`config.mk`:
```
export PLATFORM = ihp-sg13g2
export DESIGN_NAME = mul8_nibble_seq
export DESIGN_NICKNAME = d
export VERILOG_FILES = /design/src/rtl/mul8_pkg.sv /design/src/rtl/mul8_nibble_seq_mult4.sv /design/src/rtl/mul8_nibble_seq.sv
export SDC_FILE = /design/constraint.sdc
export NUM_CORES = 1
export LEC_CHECK = 0
export ABC_AREA = 1
export BUFFER_PORTS_ARGS = -buffer_cell sg13g2_buf_2
export CAP_MARGIN = 5
export CORE_MARGIN = 24
export CORE_UTILIZATION = 35
export CTS_BUF_LIST = sg13g2_buf_8
export DETAILED_ROUTE_END_ITERATION = 10
export GPL_TIMING_DRIVEN = 0
export HOLD_SLACK_MARGIN = 0.05
export SYNTH_ARGS = -nofsm -noshare
export SYNTH_HDL_FRONTEND = slang
export SYNTH_SLANG_ARGS = --single-unit
```
`constraint.sdc`:
```
create_clock -name clk -period 3.1 [get_ports clk]
set_input_delay 0.155 -clock clk [delete_from_list [all_inputs] [get_ports clk]]
set_output_delay 0.155 -clock clk [all_outputs]
set_load 0.05 [all_outputs]
```
`src/rtl/mul8_pkg.sv`:
```
// Shared types and per-step constants for the nibble-serial 8x8 multiplier.
package mul8_pkg;

    typedef enum logic [1:0] {
        IDLE = 2'd0,
        MUL  = 2'd1,
        DONE = 2'd2
    } mul8_state_t;

    localparam int MUL8_STEPS = 4;

    localparam logic [1:0] MUL8_STEP_LAST = 2'(MUL8_STEPS - 1);

    // Bit n selects the high nibble for step n.
    localparam logic [3:0] MUL8_A_HI = 4'b1100;
    localparam logic [3:0] MUL8_B_HI = 4'b1010;

    function automatic logic [3:0] mul8_shift(input logic [1:0] step);
        logic [3:0] sh;
        sh = 4'd0;
        unique case (step)
            2'd0: sh = 4'd0;
            2'd1: sh = 4'd4;
            2'd2: sh = 4'd4;
            2'd3: sh = 4'd8;
        endcase
        return sh;
    endfunction

endpackage

```
`src/rtl/mul8_nibble_seq_mult4.sv`:
```
// 4x4 unsigned combinational multiplier built from shifted AND rows.
module Multiple_4bit (
    input  logic [3:0] a,
    input  logic [3:0] b,
    output logic [7:0] p
);

    always_comb begin
        p = 8'd0;
        for (int i = 0; i < 4; i++) begin
            if (b[i]) begin
                p = p + (8'(a) << i);
            end
        end
    end

endmodule

```
`src/rtl/mul8_nibble_seq.sv`:
```
// Sequential 8x8 unsigned multiplier: four nibble partial products
// through one shared 4x4 multiplier, shift-accumulated into 16 bits.
module mul8_nibble_seq
    import mul8_pkg::*;
#(
    parameter int PIPE_PP = 0
) (
    input  logic        clk,
    input  logic        rst_n,
    input  logic        in_valid,
    output logic        in_ready,
    input  logic [7:0]  a,
    input  logic [7:0]  b,
    output logic        out_valid,
    input  logic        out_ready,
    output logic [15:0] product,
    output logic        busy
);

    mul8_state_t state;
    logic [7:0]  a_q;
    logic [7:0]  b_q;
    logic [15:0] acc;
    logic [1:0]  step;
    logic [7:0]  pp_q;
    logic [3:0]  sh_q;
    logic        pp_vld;
    logic        pp_done;

    logic [3:0]  a_nib;
    logic [3:0]  b_nib;
    logic [7:0]  pp;
    logic [3:0]  shift;
    logic [15:0] term;
    logic [15:0] sum;
    logic        acc_en;
    logic        load_en;
    logic        last;

    assign a_nib = MUL8_A_HI[step] ? a_q[7:4] : a_q[3:0];
    assign b_nib = MUL8_B_HI[step] ? b_q[7:4] : b_q[3:0];
    assign shift = mul8_shift(step);

    Multiple_4bit u_mult (
        .a (a_nib),
        .b (b_nib),
        .p (pp)
    );

    // With the pp register, accumulation trails the load by one edge.
    assign term    = (PIPE_PP != 0) ? (16'(pp_q) << sh_q)
                                    : (16'(pp) << shift);
    assign sum     = acc + term;
    assign acc_en  = (PIPE_PP != 0) ? pp_vld : 1'b1;
    assign load_en = (PIPE_PP != 0) ? !pp_done : 1'b1;
    assign last    = (PIPE_PP != 0) ? pp_done
                                    : (step == MUL8_STEP_LAST);

    always_ff @(posedge clk or negedge rst_n) begin
        if (!rst_n) begin
            state     <= IDLE;
            a_q       <= 8'd0;
            b_q       <= 8'd0;
            acc       <= 16'd0;
            step      <= 2'd0;
            pp_q      <= 8'd0;
            sh_q      <= 4'd0;
            pp_vld    <= 1'b0;
            pp_done   <= 1'b0;
            in_ready  <= 1'b1;
            out_valid <= 1'b0;
            product   <= 16'd0;
            busy      <= 1'b0;
        end else begin
            unique case (state)
                IDLE: begin
                    if (in_valid) begin
                        a_q      <= a;
                        b_q      <= b;
                        acc      <= 16'd0;
                        step     <= 2'd0;
                        pp_vld   <= 1'b0;
                        pp_done  <= 1'b0;
                        state    <= MUL;
                        in_ready <= 1'b0;
                        busy     <= 1'b1;
                    end
                end
                MUL: begin
                    if (load_en) begin
                        pp_q   <= pp;
                        sh_q   <= shift;
                        pp_vld <= 1'b1;
                        if (step == MUL8_STEP_LAST) begin
                            pp_done <= 1'b1;
                        end else begin
                            step <= step + 2'd1;
                        end
                    end
                    if (acc_en) begin
                        acc <= sum;
                    end
                    if (last) begin
                        product   <= sum;
                        out_valid <= 1'b1;
                        state     <= DONE;
                    end
                end
                DONE: begin
                    if (out_ready) begin
                        out_valid <= 1'b0;
                        in_ready  <= 1'b1;
                        busy      <= 1'b0;
                        state     <= IDLE;
                    end
                end
                default: begin
                    state     <= IDLE;
                    in_ready  <= 1'b1;
                    out_valid <= 1'b0;
                    busy      <= 1'b0;
                end
            endcase
        end
    end

endmodule

```
==> results of run 1 <==
[layout by cell type (no fill, tap or decap), drive strengths merged]
master	n
nor3	3
or2	1
nor2	37
o21ai	37
and2	1
nor2b	5
a21oi	13
xnor2	21
nand2b	17
xor2	4
dfrbpq	55
nand3	42
inv	57
buf	164
nand2	129
mux2	18
[stage by stage]
step / TNS (ns) / area [µm²] / instances / hold slack [ns]
finish: -1.67 / 7730 / 604 / 0.164
global route: -5.91 / 7730 / 604 / 0.149
CTS: -0.337 / 7470 / 573 / 0.150
detailed placement: -1.73 / 6770 / 504 / 0.281
global placement: 0 / 6640 / 485 / 0.280
floorplan: 0 / 6290 / 447 / 0.252
[metal layers]
metal	vias up	wire, µm	global-route usage (%)
Metal5	-	0	0
Metal4	0	783	0.161
Metal3	115	5580	8.31
Metal2	1521	7200	13.8
Metal1	1775	-	-
[logic make-up after synthesis]
| logic type | count (synthesis) |
|---|---|
| buf+inv | 64 |
| flops | 55 |
| xor+xnor | 25 |
| simple gates | 235 |
| compound gates | 50 |
| mux | 18 |
[path summary, 6_finish.rpt]
kind / end / startpoint / slack, ns / depth (start not counted)
max: acc[4] / step[1] / -0.29 / 39
min in group asynchronous: product[8] / rst_n / 0.34 / 2
min reg2reg: product[8] / product[8] / 0.29 / 2
max in group asynchronous: acc[0] / rst_n / 2.04 / 5
min: a_q[0] / a[0] / 0.16 / 2
max reg2reg: acc[4] / step[1] / -0.29 / 39
[state kept, by name (all words and copies together), names as in the netlist]
name,count
out_valid,1
in_ready,1
a_q,8
step,2
product,16
busy,1
b_q,8
acc,16
state,2
[cell type report]
cell class              instances  area (µm²)
plain buffers                   8         112
clock buffers                   9         212
clock inverters                 1        5.44
fillers                      1071        9480
inverters                      56         332
multi-input cells             328        3220
flip-flops and latches         55        2700
repair buffers                147        1150
[timing repair]
action                                  CTS  global route
endpoints found under the setup margin   10            18
gates cloned                              0             0
setup buffers                            63            54
pin swaps                                27            29
resized for setup                        15             9
==> summary.txt, run 1 <==
Synth
  – Yosys reg bits: 55
  – Biggest area consumer among synthesized cells: dfrbpq_1
  – Area contributors post-synth: dfrbpq_1 43%, nand2_1 11%, nand3_1 6.1%, nand2_2 5.4%, o21ai_1 5.3%
  – Synth Flop Type: dfrbpq_1
  – Post-synthesis mux area share: 5.19%
  – Simple-gate area share of the yosys netlist: 31.6%
  – Synth Area per Inst: 14.1 µm²
  – Synth top cells by count: 98 x nand2_1, 55 x dfrbpq_1, 49 x inv_1, 42 x nand3_1, 37 x o21ai_1
  – Yosys warns: 1
  – Most numerous cell in the Yosys netlist: nand2_1
  – Net Count, Synth: 467
  – Cell area after synthesis: 6290 µm²
  – Register area share after synthesis: 42.8%
  – XOR/XNOR Fraction of Synth Area: 5.77%
  – Share of the synthesized area in the top cell type: 42.8%
  – Synth Instances: 447
  – Largest family of logic cells by synthesized area: simple AND/OR/NAND/NOR gates
  – Compound-Gate Fraction of Synth Area: 7.56%
  – Synth unique cells: 24

Placed design
  – Pre-CTS WS: -0.296 ns
  – IO buf count: 38
  – GPL Wtd Cong: 0.487
  – HPWL Detailed: 9.77 mm

Clock tree
  – Clock Latency Late Sink: 0.18 ns
  – Clock buffer depth: 2
  – CTS Hold Bufs: 0
  – TritonCTS clock tree: built
  – CTS Sinks: 55
  – H-tree depth: 3
  – Root Driver: buf_8
  – Total CTS buffers: 9
  – Clock slew seen by the registers of the worst setup and hold paths: 0.03 ns

Final layout
  – Final design utilization: 44.9%
  – Inserted Diodes: 0
  – Area grow syn2layout: 22.9%
  – Share of cells above drive strength 1: 20.9%
  – Final Net Count: 625

Outcome
  – Run status: complete, but fails checks
  – Failing checks: negative setup slack

Min path
  – Hold Path Class: in2reg

Routing
  – DR pass1 iterations: 4
  – Per-cell routed wire length: 22.5 µm
  – Vias: 3,411
  – Residual DRC: 0
  – Final ANT Viol Nets: 0
  – Drt initial violations: 162
  – Via/cell ratio: 5.65
  – DRT Wirelength: 13.6 mm

Timing
  – RSZ-0062 raised after global routing: yes
  – Slew Limit Fails: 0
  – Crit path time final: 3.39 ns
  – Tightest Pin Transition: 0.248 ns
  – Final Hold Fails: 0
  – Max-fanout violation count: 0
  – PnR worst setup slack: -0.289 ns
  – Endpoints failing setup: 12
  – Max Clk Rate: 0.295 GHz
  – Period utilization: 109%
  – Normalized max-slew margin: 90.1%
  – Final setup skew: 0.00464 ns

Floorplan
  – IO Pins: 39
  – Die H: 182 µm
  – Tap cells: 0
  – Core area: 17,200 µm²
  – Starting Density: 36.5%
  – Die area: 33,100 µm²
  – Die Span X: 182 µm
  – Std cell rows: 34

Worst setup path
  – Startpoint types: register
  – Data arrival, critical path: 3.44 ns
  – Max stage delay on crit path: 0.20 ns
  – Kind of critical path: reg2reg
  – Crit-path most repeated cell: buf_1
  – CP top delay family: buffers and inverters
  – Slowest CP cell: dfrbpq_2
  – Critical path fanouts, max: 6
  – Crit. End Element: register
  – WP data required: 3.15 ns
  – CP bufs+invs: 19

Global route
  – GRT Total Usage: 5.40%
  – Initial antenna violation count: 0
  – First-pass GRT wire length: 20.9 mm
  – Number of global-route vias before repair: 3,365
  – Largest net degree at the start of global routing: 9
  – Gr ovfl total: 0

Flow run
  – Max Cap Viol: 0
Power of run 1 is not shown: default switching activity piles up to over one toggle a cycle in this logic, so the estimate is an artifact.
==> run 2: changes to the inputs <==
- ABC_AREA: 1 -> unset
==> summary.txt, run 2 <==
Outcome
  – Run status: complete, but fails checks (unchanged)
  – Failing checks: negative setup slack (unchanged)

Timing
  – Endpoints failing setup: 17 (was 12)
  – Crit path time final: 3.62 ns (was 3.39 ns)
  – Final setup skew: 0.00616 ns (was 0.00464 ns)
  – Max Clk Rate: 0.277 GHz (was 0.295 GHz)
  – Slew Limit Fails: 0 (unchanged)
  – RSZ-0062 raised after global routing: yes (unchanged)
  – Final Hold Fails: 0 (unchanged)
  – Period utilization: 117% (was 109%)
  – Tightest Pin Transition: 0.502 ns (was 0.248 ns)
  – Normalized max-slew margin: 80.0% (was 90.1%)
  – Max-fanout violation count: 0 (unchanged)
  – PnR worst setup slack: -0.516 ns (was -0.289 ns)

Routing
  – Residual DRC: 0 (unchanged)
  – Routed wl Metal3: 9.58 mm (was 5.58 mm)
  – Via/cell ratio: 6.68 (was 5.65)
  – Max layer used: Metal5 (was Metal4)
  – DR WL Metal4: 1.74 mm (was 783 µm)
  – DRT Wirelength: 21.9 mm (was 13.6 mm)
  – Final ANT Viol Nets: 0 (unchanged)
  – Vias: 5,343 (was 3,411)
  – Per-cell routed wire length: 27.4 µm (was 22.5 µm)
  – WL Metal2: 10.6 mm (was 7.20 mm)
  – DR pass1 iterations: 5 (was 4)
  – Drt initial violations: 521 (was 162)

Final layout
  – Share of cells above drive strength 1: 17.8% (was 20.9%)
  – Commonest cells after routing, fill and taps aside: 134 x buf_1, 76 x o21ai_1, 60 x buf_2, 59 x nand2_1, 52 x dfrbpq_1 (was 111 x buf_1, 85 x nand2_1, 53 x dfrbpq_1, 50 x inv_1, 44 x nand2_2)
  – Commonest non-fill, non-tap cell in the layout: buf_1 (unchanged)
  – Inserted Diodes: 0 (unchanged)
  – Biggest regs: acc x16, product x16 (unchanged)
  – Area grow syn2layout: 25.3% (was 22.9%)
  – Final Net Count: 821 (was 625)
  – Fin cells: 800 (was 604)

Worst setup path
  – Reg2reg path depth: 26 (was 39)
  – Startpoint types: register (unchanged)
  – Flop-to-flop setup slack: -0.52 ns (was -0.29 ns)
  – Crit. End Element: register (unchanged)
  – Data arrival, critical path: 3.67 ns (was 3.44 ns)
  – Critical path fanouts, max: 8 (was 6)
  – WP data required: 3.15 ns (about the same)
  – Kind of critical path: reg2reg (unchanged)

Floorplan
  – Die area: 41,400 µm² (was 33,100 µm²)
  – Die H: 203 µm (was 182 µm)
  – Starting Density: 36.1% (was 36.5%)
  – Tap cells: 0 (unchanged)
  – IO Pins: 39 (unchanged)
  – Die Span X: 203 µm (was 182 µm)
  – Std cell rows: 40 (was 34)
  – Core area: 23,400 µm² (was 17,200 µm²)

Clock tree
  – Clock slew seen by the registers of the worst setup and hold paths: 0.03 ns (about the same)
  – Clock Latency Late Sink: 0.19 ns (was 0.18 ns)
  – Total CTS buffers: 9 (unchanged)
  – H-tree depth: 3 (unchanged)
  – Root Driver: buf_8 (unchanged)
  – CTS Hold Bufs: 0 (unchanged)
  – CTS Sinks: 55 (unchanged)
  – TritonCTS clock tree: built (unchanged)
  – Clock buffer depth: 2 (unchanged)

Global route
  – Largest net degree at the start of global routing: 9 (unchanged)
  – Number of global-route vias before repair: 5,163 (was 3,365)
  – GRT Total Usage: 6.85% (was 5.40%)
  – Gr ovfl total: 0 (unchanged)
  – Initial antenna violation count: 0 (unchanged)
  – First-pass GRT wire length: 33.6 mm (was 20.9 mm)

Synth
  – Synth unique cells: 39 (was 24)
  – Synth Area per Inst: 13.7 µm² (was 14.1 µm²)
  – Biggest area consumer among synthesized cells: dfrbpq_1 (unchanged)
  – Cell area after synthesis: 8460 µm² (was 6290 µm²)
  – Compound-Gate Fraction of Synth Area: 20.9% (was 7.56%)
  – Register area share after synthesis: 31.8% (was 42.8%)
  – Simple-gate area share of the yosys netlist: 28.4% (was 31.6%)
  – Yosys warns: 1 (unchanged)
  – Net Count, Synth: 637 (was 467)
  – Synth top cells by count: 76 x o21ai_1, 60 x nand2_1, 55 x dfrbpq_1, 49 x nor2_1, 36 x a21oi_1 (was 98 x nand2_1, 55 x dfrbpq_1, 49 x inv_1, 42 x nand3_1, 37 x o21ai_1)
  – Post-synthesis mux area share: 7.10% (was 5.19%)
  – Largest family of logic cells by synthesized area: simple AND/OR/NAND/NOR gates (unchanged)
  – Yosys reg bits: 55 (unchanged)
  – Area contributors post-synth: dfrbpq_1 32%, o21ai_1 8.1%, mux2_1 6.9%, nand2_1 5.1%, nor2_1 4.2% (was dfrbpq_1 43%, nand2_1 11%, nand3_1 6.1%, nand2_2 5.4%, o21ai_1 5.3%)
  – Share of the synthesized area in the top cell type: 31.8% (was 42.8%)
  – Synth Flop Type: dfrbpq_1 (unchanged)
  – XOR/XNOR Fraction of Synth Area: 3.77% (was 5.77%)
  – Most numerous cell in the Yosys netlist: o21ai_1 (was nand2_1)
  – Synth Instances: 617 (was 447)

Placed design
  – IO buf count: 38 (unchanged)
  – HPWL Detailed: 15.9 mm (was 9.77 mm)
  – GPL Wtd Cong: 0.503 (was 0.487)
  – Placed cells: 695 (was 504)

Min path
  – Hold Path Depth: 3 (was 2)
  – Hold Path Class: in2reg (unchanged)

Flow run
  – Max Cap Viol: 0 (unchanged)
run 2: cell count changes after synthesis, moves of 28 or more:
cell / before / now
buf_1: 6 / 34
nand2_1: 98 / 60
o21ai_1: 37 / 76
inv_1: 49 / 21
nand2_2: 31 / 0
run 2: per-layer routing:
layer   vias up  GRT usage [%]
Metal1     2591              -
Metal2     2463           17.0
Metal3      282           10.6
Metal4        7          0.624
Metal5        -              0
run 2: per-stage QoR:
| step | hold WS [ns] | util, % | setup slack, ns | area [µm²] | setup TNS [ns] |
|---|---|---|---|---|---|
| after floorplan | 0.251 | - | 0.00832 | 8460 | 0 |
| after global placement | 0.274 | 37.6 | -0.608 | 8810 | -4.96 |
| after detailed placement | 0.279 | 38.8 | -1.27 | 9100 | -14.84 |
| after CTS | 0.122 | 44.3 | -0.386 | 10400 | -3.45 |
| after global routing | 0.107 | 45.2 | -0.684 | 10600 | -7.98 |
| final | 0.137 | 45.2 | -0.516 | 10600 | -5.18 |
run 2: final timing paths:
kind,startpoint,end
max in group asynchronous,rst_n,busy
min,b[2],b_q[2]
min reg2reg,product[8],product[8]
min in group asynchronous,rst_n,step[1]
max,step[1],acc[14]
max reg2reg,step[1],acc[14]
run 2: layout make-up:
class | count | area, µm²
buffer | 49 | 621
clock buffer | 9 | 212
clock inverter | 1 | 5.44
fill | 1438 | 12800
inverter | 22 | 122
multi-input combinational | 489 | 5240
sequential | 55 | 2700
timing repair buffer | 175 | 1710
run 2: repair_timing:
action / in CTS / in global routing
pin swaps: 49 / 42
setup buffers: 86 / 27
resized for setup: 59 / 28
setup endpoints to repair: 22 / 21
run 2: kinds of logic (layout without fill, tap and decap cells):
family / after synthesis / in the layout
DFF: 55 / 55
buffers and inverters: 73 / 256
and+or+nand+nor: 263 / 263
AOI/OAI and AO/OA: 171 / 171
muxes: 33 / 33
xor gates and xnor gates: 22 / 22
run 2: worst max-delay path, cell delays in order (launching register included):
cell and delay [ns]:
dfrbpq_2 0.21, buf_16 0.08, buf_16 0.07, mux2_1 0.15, buf_8 0.08, buf_1 0.12
and2_1 0.14, a22oi_1 0.07, o21ai_1 0.17, buf_1 0.12, a221oi_1 0.08, or4_1 0.26
buf_4 0.11, mux2_1 0.15, nor2_1 0.06, a221oi_1 0.23, a221oi_1 0.12, a21o_1 0.17
a221oi_1 0.21, a221oi_1 0.08, buf_2 0.11, buf_8 0.08, buf_16 0.07, o21ai_1 0.11
nand4_1 0.18, o21ai_1 0.14, a22oi_1 0.10
Power of run 2 is left out for the same reason.
==> run 3: changes to the inputs <==
- BUFFER_PORTS_ARGS: -buffer_cell sg13g2_buf_2 -> -buffer_cell sg13g2_buf_4
- HOLD_SLACK_MARGIN: 0.05 -> 0.15
==> summary.txt, run 3 (synthesis gave the netlist of run 2 again) <==
Worst setup path
  – Crit-path most repeated cell: a221oi_1 (unchanged)
  – Data arrival, critical path: 3.60 ns (was 3.67 ns)
  – Critical path fanouts, max: 8 (unchanged)
  – Max stage delay on crit path: 0.22 ns (was 0.26 ns)
  – Crit. End Element: register (unchanged)
  – WP data required: 3.16 ns (was 3.15 ns)
  – Startpoint types: register (unchanged)
  – Slowest CP cell: a221oi_1 (was or4_1)
  – Kind of critical path: reg2reg (unchanged)

Clock tree
  – H-tree depth: 3 (unchanged)
  – Root Driver: buf_8 (unchanged)
  – Total CTS buffers: 9 (unchanged)
  – Clock buffer depth: 2 (unchanged)
  – TritonCTS clock tree: built (unchanged)
  – Clock Latency Late Sink: 0.18 ns (was 0.19 ns)
  – Clock slew seen by the registers of the worst setup and hold paths: 0.03 ns (about the same)
  – CTS Sinks: 55 (unchanged)

Routing
  – DR pass1 iterations: 5 (unchanged)
  – WL Metal2: 10.6 mm (about the same)
  – Per-cell routed wire length: 26.4 µm (was 27.4 µm)
  – Residual DRC: 0 (unchanged)
  – Drt initial violations: 548 (was 521)
  – Routed wl Metal3: 9.39 mm (was 9.58 mm)
  – DRT Wirelength: 21.7 mm (was 21.9 mm)
  – Vias: 5,441 (was 5,343)
  – Final ANT Viol Nets: 0 (unchanged)
  – DR WL Metal4: 1.69 mm (was 1.74 mm)
  – Via/cell ratio: 6.62 (was 6.68)

Timing
  – RSZ-0062 raised after global routing: yes (unchanged)
  – Max Clk Rate: 0.283 GHz (was 0.277 GHz)
  – Normalized max-slew margin: 80.9% (was 80.0%)
  – Final Hold Fails: 0 (unchanged)
  – Final setup skew: 0.00377 ns (was 0.00616 ns)
  – Slew Limit Fails: 0 (unchanged)
  – Tightest Pin Transition: 0.478 ns (was 0.502 ns)
  – Endpoints failing setup: 15 (was 17)
  – Period utilization: 114% (was 117%)
  – PnR worst setup slack: -0.440 ns (was -0.516 ns)
  – Crit path time final: 3.54 ns (was 3.62 ns)
  – Max-fanout violation count: 0 (unchanged)

Global route
  – Initial antenna violation count: 0 (unchanged)
  – Largest net degree at the start of global routing: 9 (unchanged)
  – Gr ovfl total: 0 (unchanged)
  – GRT Total Usage: 6.90% (was 6.85%)
  – Number of global-route vias before repair: 5,238 (was 5,163)
  – First-pass GRT wire length: 34.0 mm (was 33.6 mm)

Min path
  – Hold Path Class: in2reg (unchanged)

Floorplan
  – Std cell rows: 40 (unchanged)
  – Die Span X: 203 µm (unchanged)
  – IO Pins: 39 (unchanged)
  – Tap cells: 0 (unchanged)
  – Starting Density: 36.1% (unchanged)
  – Die area: 41,400 µm² (unchanged)
  – Die H: 203 µm (unchanged)
  – Core area: 23,400 µm² (unchanged)

Final layout
  – Final instance area: 11,100 µm² (was 10,600 µm²)
  – Area grow syn2layout: 30.7% (was 25.3%)
  – # fillers: 1,439 (was 1,438)
  – Final Net Count: 843 (was 821)
  – Inserted Diodes: 0 (unchanged)
  – Commonest non-fill, non-tap cell in the layout: buf_1 (unchanged)
  – Biggest regs: acc x16, product x16 (unchanged)
  – Commonest cells after routing, fill and taps aside: 138 x buf_1, 76 x o21ai_1, 58 x nand2_1, 53 x dfrbpq_1, 45 x nor2_1 (was 134 x buf_1, 76 x o21ai_1, 60 x buf_2, 59 x nand2_1, 52 x dfrbpq_1)
  – Share of cells above drive strength 1: 17.9% (was 17.8%)

Placed design
  – IO buf count: 38 (unchanged)
  – Placed inst area: 9300 µm² (was 9100 µm²)
  – GPL Wtd Cong: 0.503 (about the same)
  – HPWL Detailed: 15.9 mm (about the same)

Flow run
  – Max Cap Viol: 0 (unchanged)

Outcome
  – Run status: complete, but fails checks (unchanged)
  – Failing checks: negative setup slack (unchanged)
run 3: cell count changes in the layout (fill, tap and decap cells not counted), moves of 2 or more:
cell,before,now
a21oi_1,23,26
a21oi_2,14,11
buf_1,134,138
buf_16,8,6
buf_2,60,28
buf_4,8,44
buf_8,23,25
dlygate4sd3_1,0,14
nor4_1,4,2
nor4_2,4,6
run 3: metrics by stage:
stage / hold slack, ns / instances / TNS, ns / worst slack, ns / util, %
2_1_floorplan: 0.251 / 617 / 0 / 0.00832 / -
3_3_place_gp: 0.276 / 655 / -4.79 / -0.580 / 38.4
3_5_place_dp: 0.280 / 695 / -13.91 / -1.22 / 39.7
4_1_cts: 0.153 / 792 / -2.81 / -0.361 / 45.9
5_1_grt: 0.150 / 822 / -6.88 / -0.615 / 47.2
6_report: 0.172 / 822 / -3.70 / -0.440 / 47.2
run 3: timing repair:
action                     4_1_cts  5_1_grt
resized for setup               72       19
hold endpoints to repair        14        0
setup endpoints to repair       22       19
cloned                           0        0
pin swaps                       50       46
hold buffers                    14        0
setup buffers                   78       35
run 3: final timing paths:
path | from | to | slack, ns | cells past startpoint
max | step[1] | product[15] | -0.44 | 29
min in group asynchronous | rst_n | step[1] | 0.35 | 2
max in group asynchronous | rst_n | state[0] | 1.89 | 6
min reg2reg | acc[9] | acc[9] | 0.29 | 2
max reg2reg | step[1] | product[15] | -0.44 | 29
min | b[7] | b_q[7] | 0.17 | 2
run 3: metal layers:
layer	track usage, %	up-vias	share of wire [%]
Metal2	17.1	2461	49
Metal3	10.7	331	43
Metal5	0	-	0.15
Metal4	0.603	6	7.8
Metal1	-	2643	-
run 3: layout make-up:
cell class,instances,area [µm²],share of cell area [%]
multi-input combinational,489,5250,47.5
sequential,55,2700,24.4
timing repair buffer,198,2180,19.8
buffer,48,588,5.32
clock inverter,1,5.44,0.0492
clock buffer,9,212,1.92
inverter,22,122,1.10
run 3: critical path, delay by kind of cell (launching register included):
| kind | cells | cell delay, ns |
|---|---|---|
| AOI/OAI and AO/OA | 11 | 1.36 |
| buffers and inverters | 12 | 1.14 |
| and+or+nand+nor | 5 | 0.51 |
| DFF | 1 | 0.21 |
| muxes | 1 | 0.18 |
Power of run 3 is left out for the same reason.
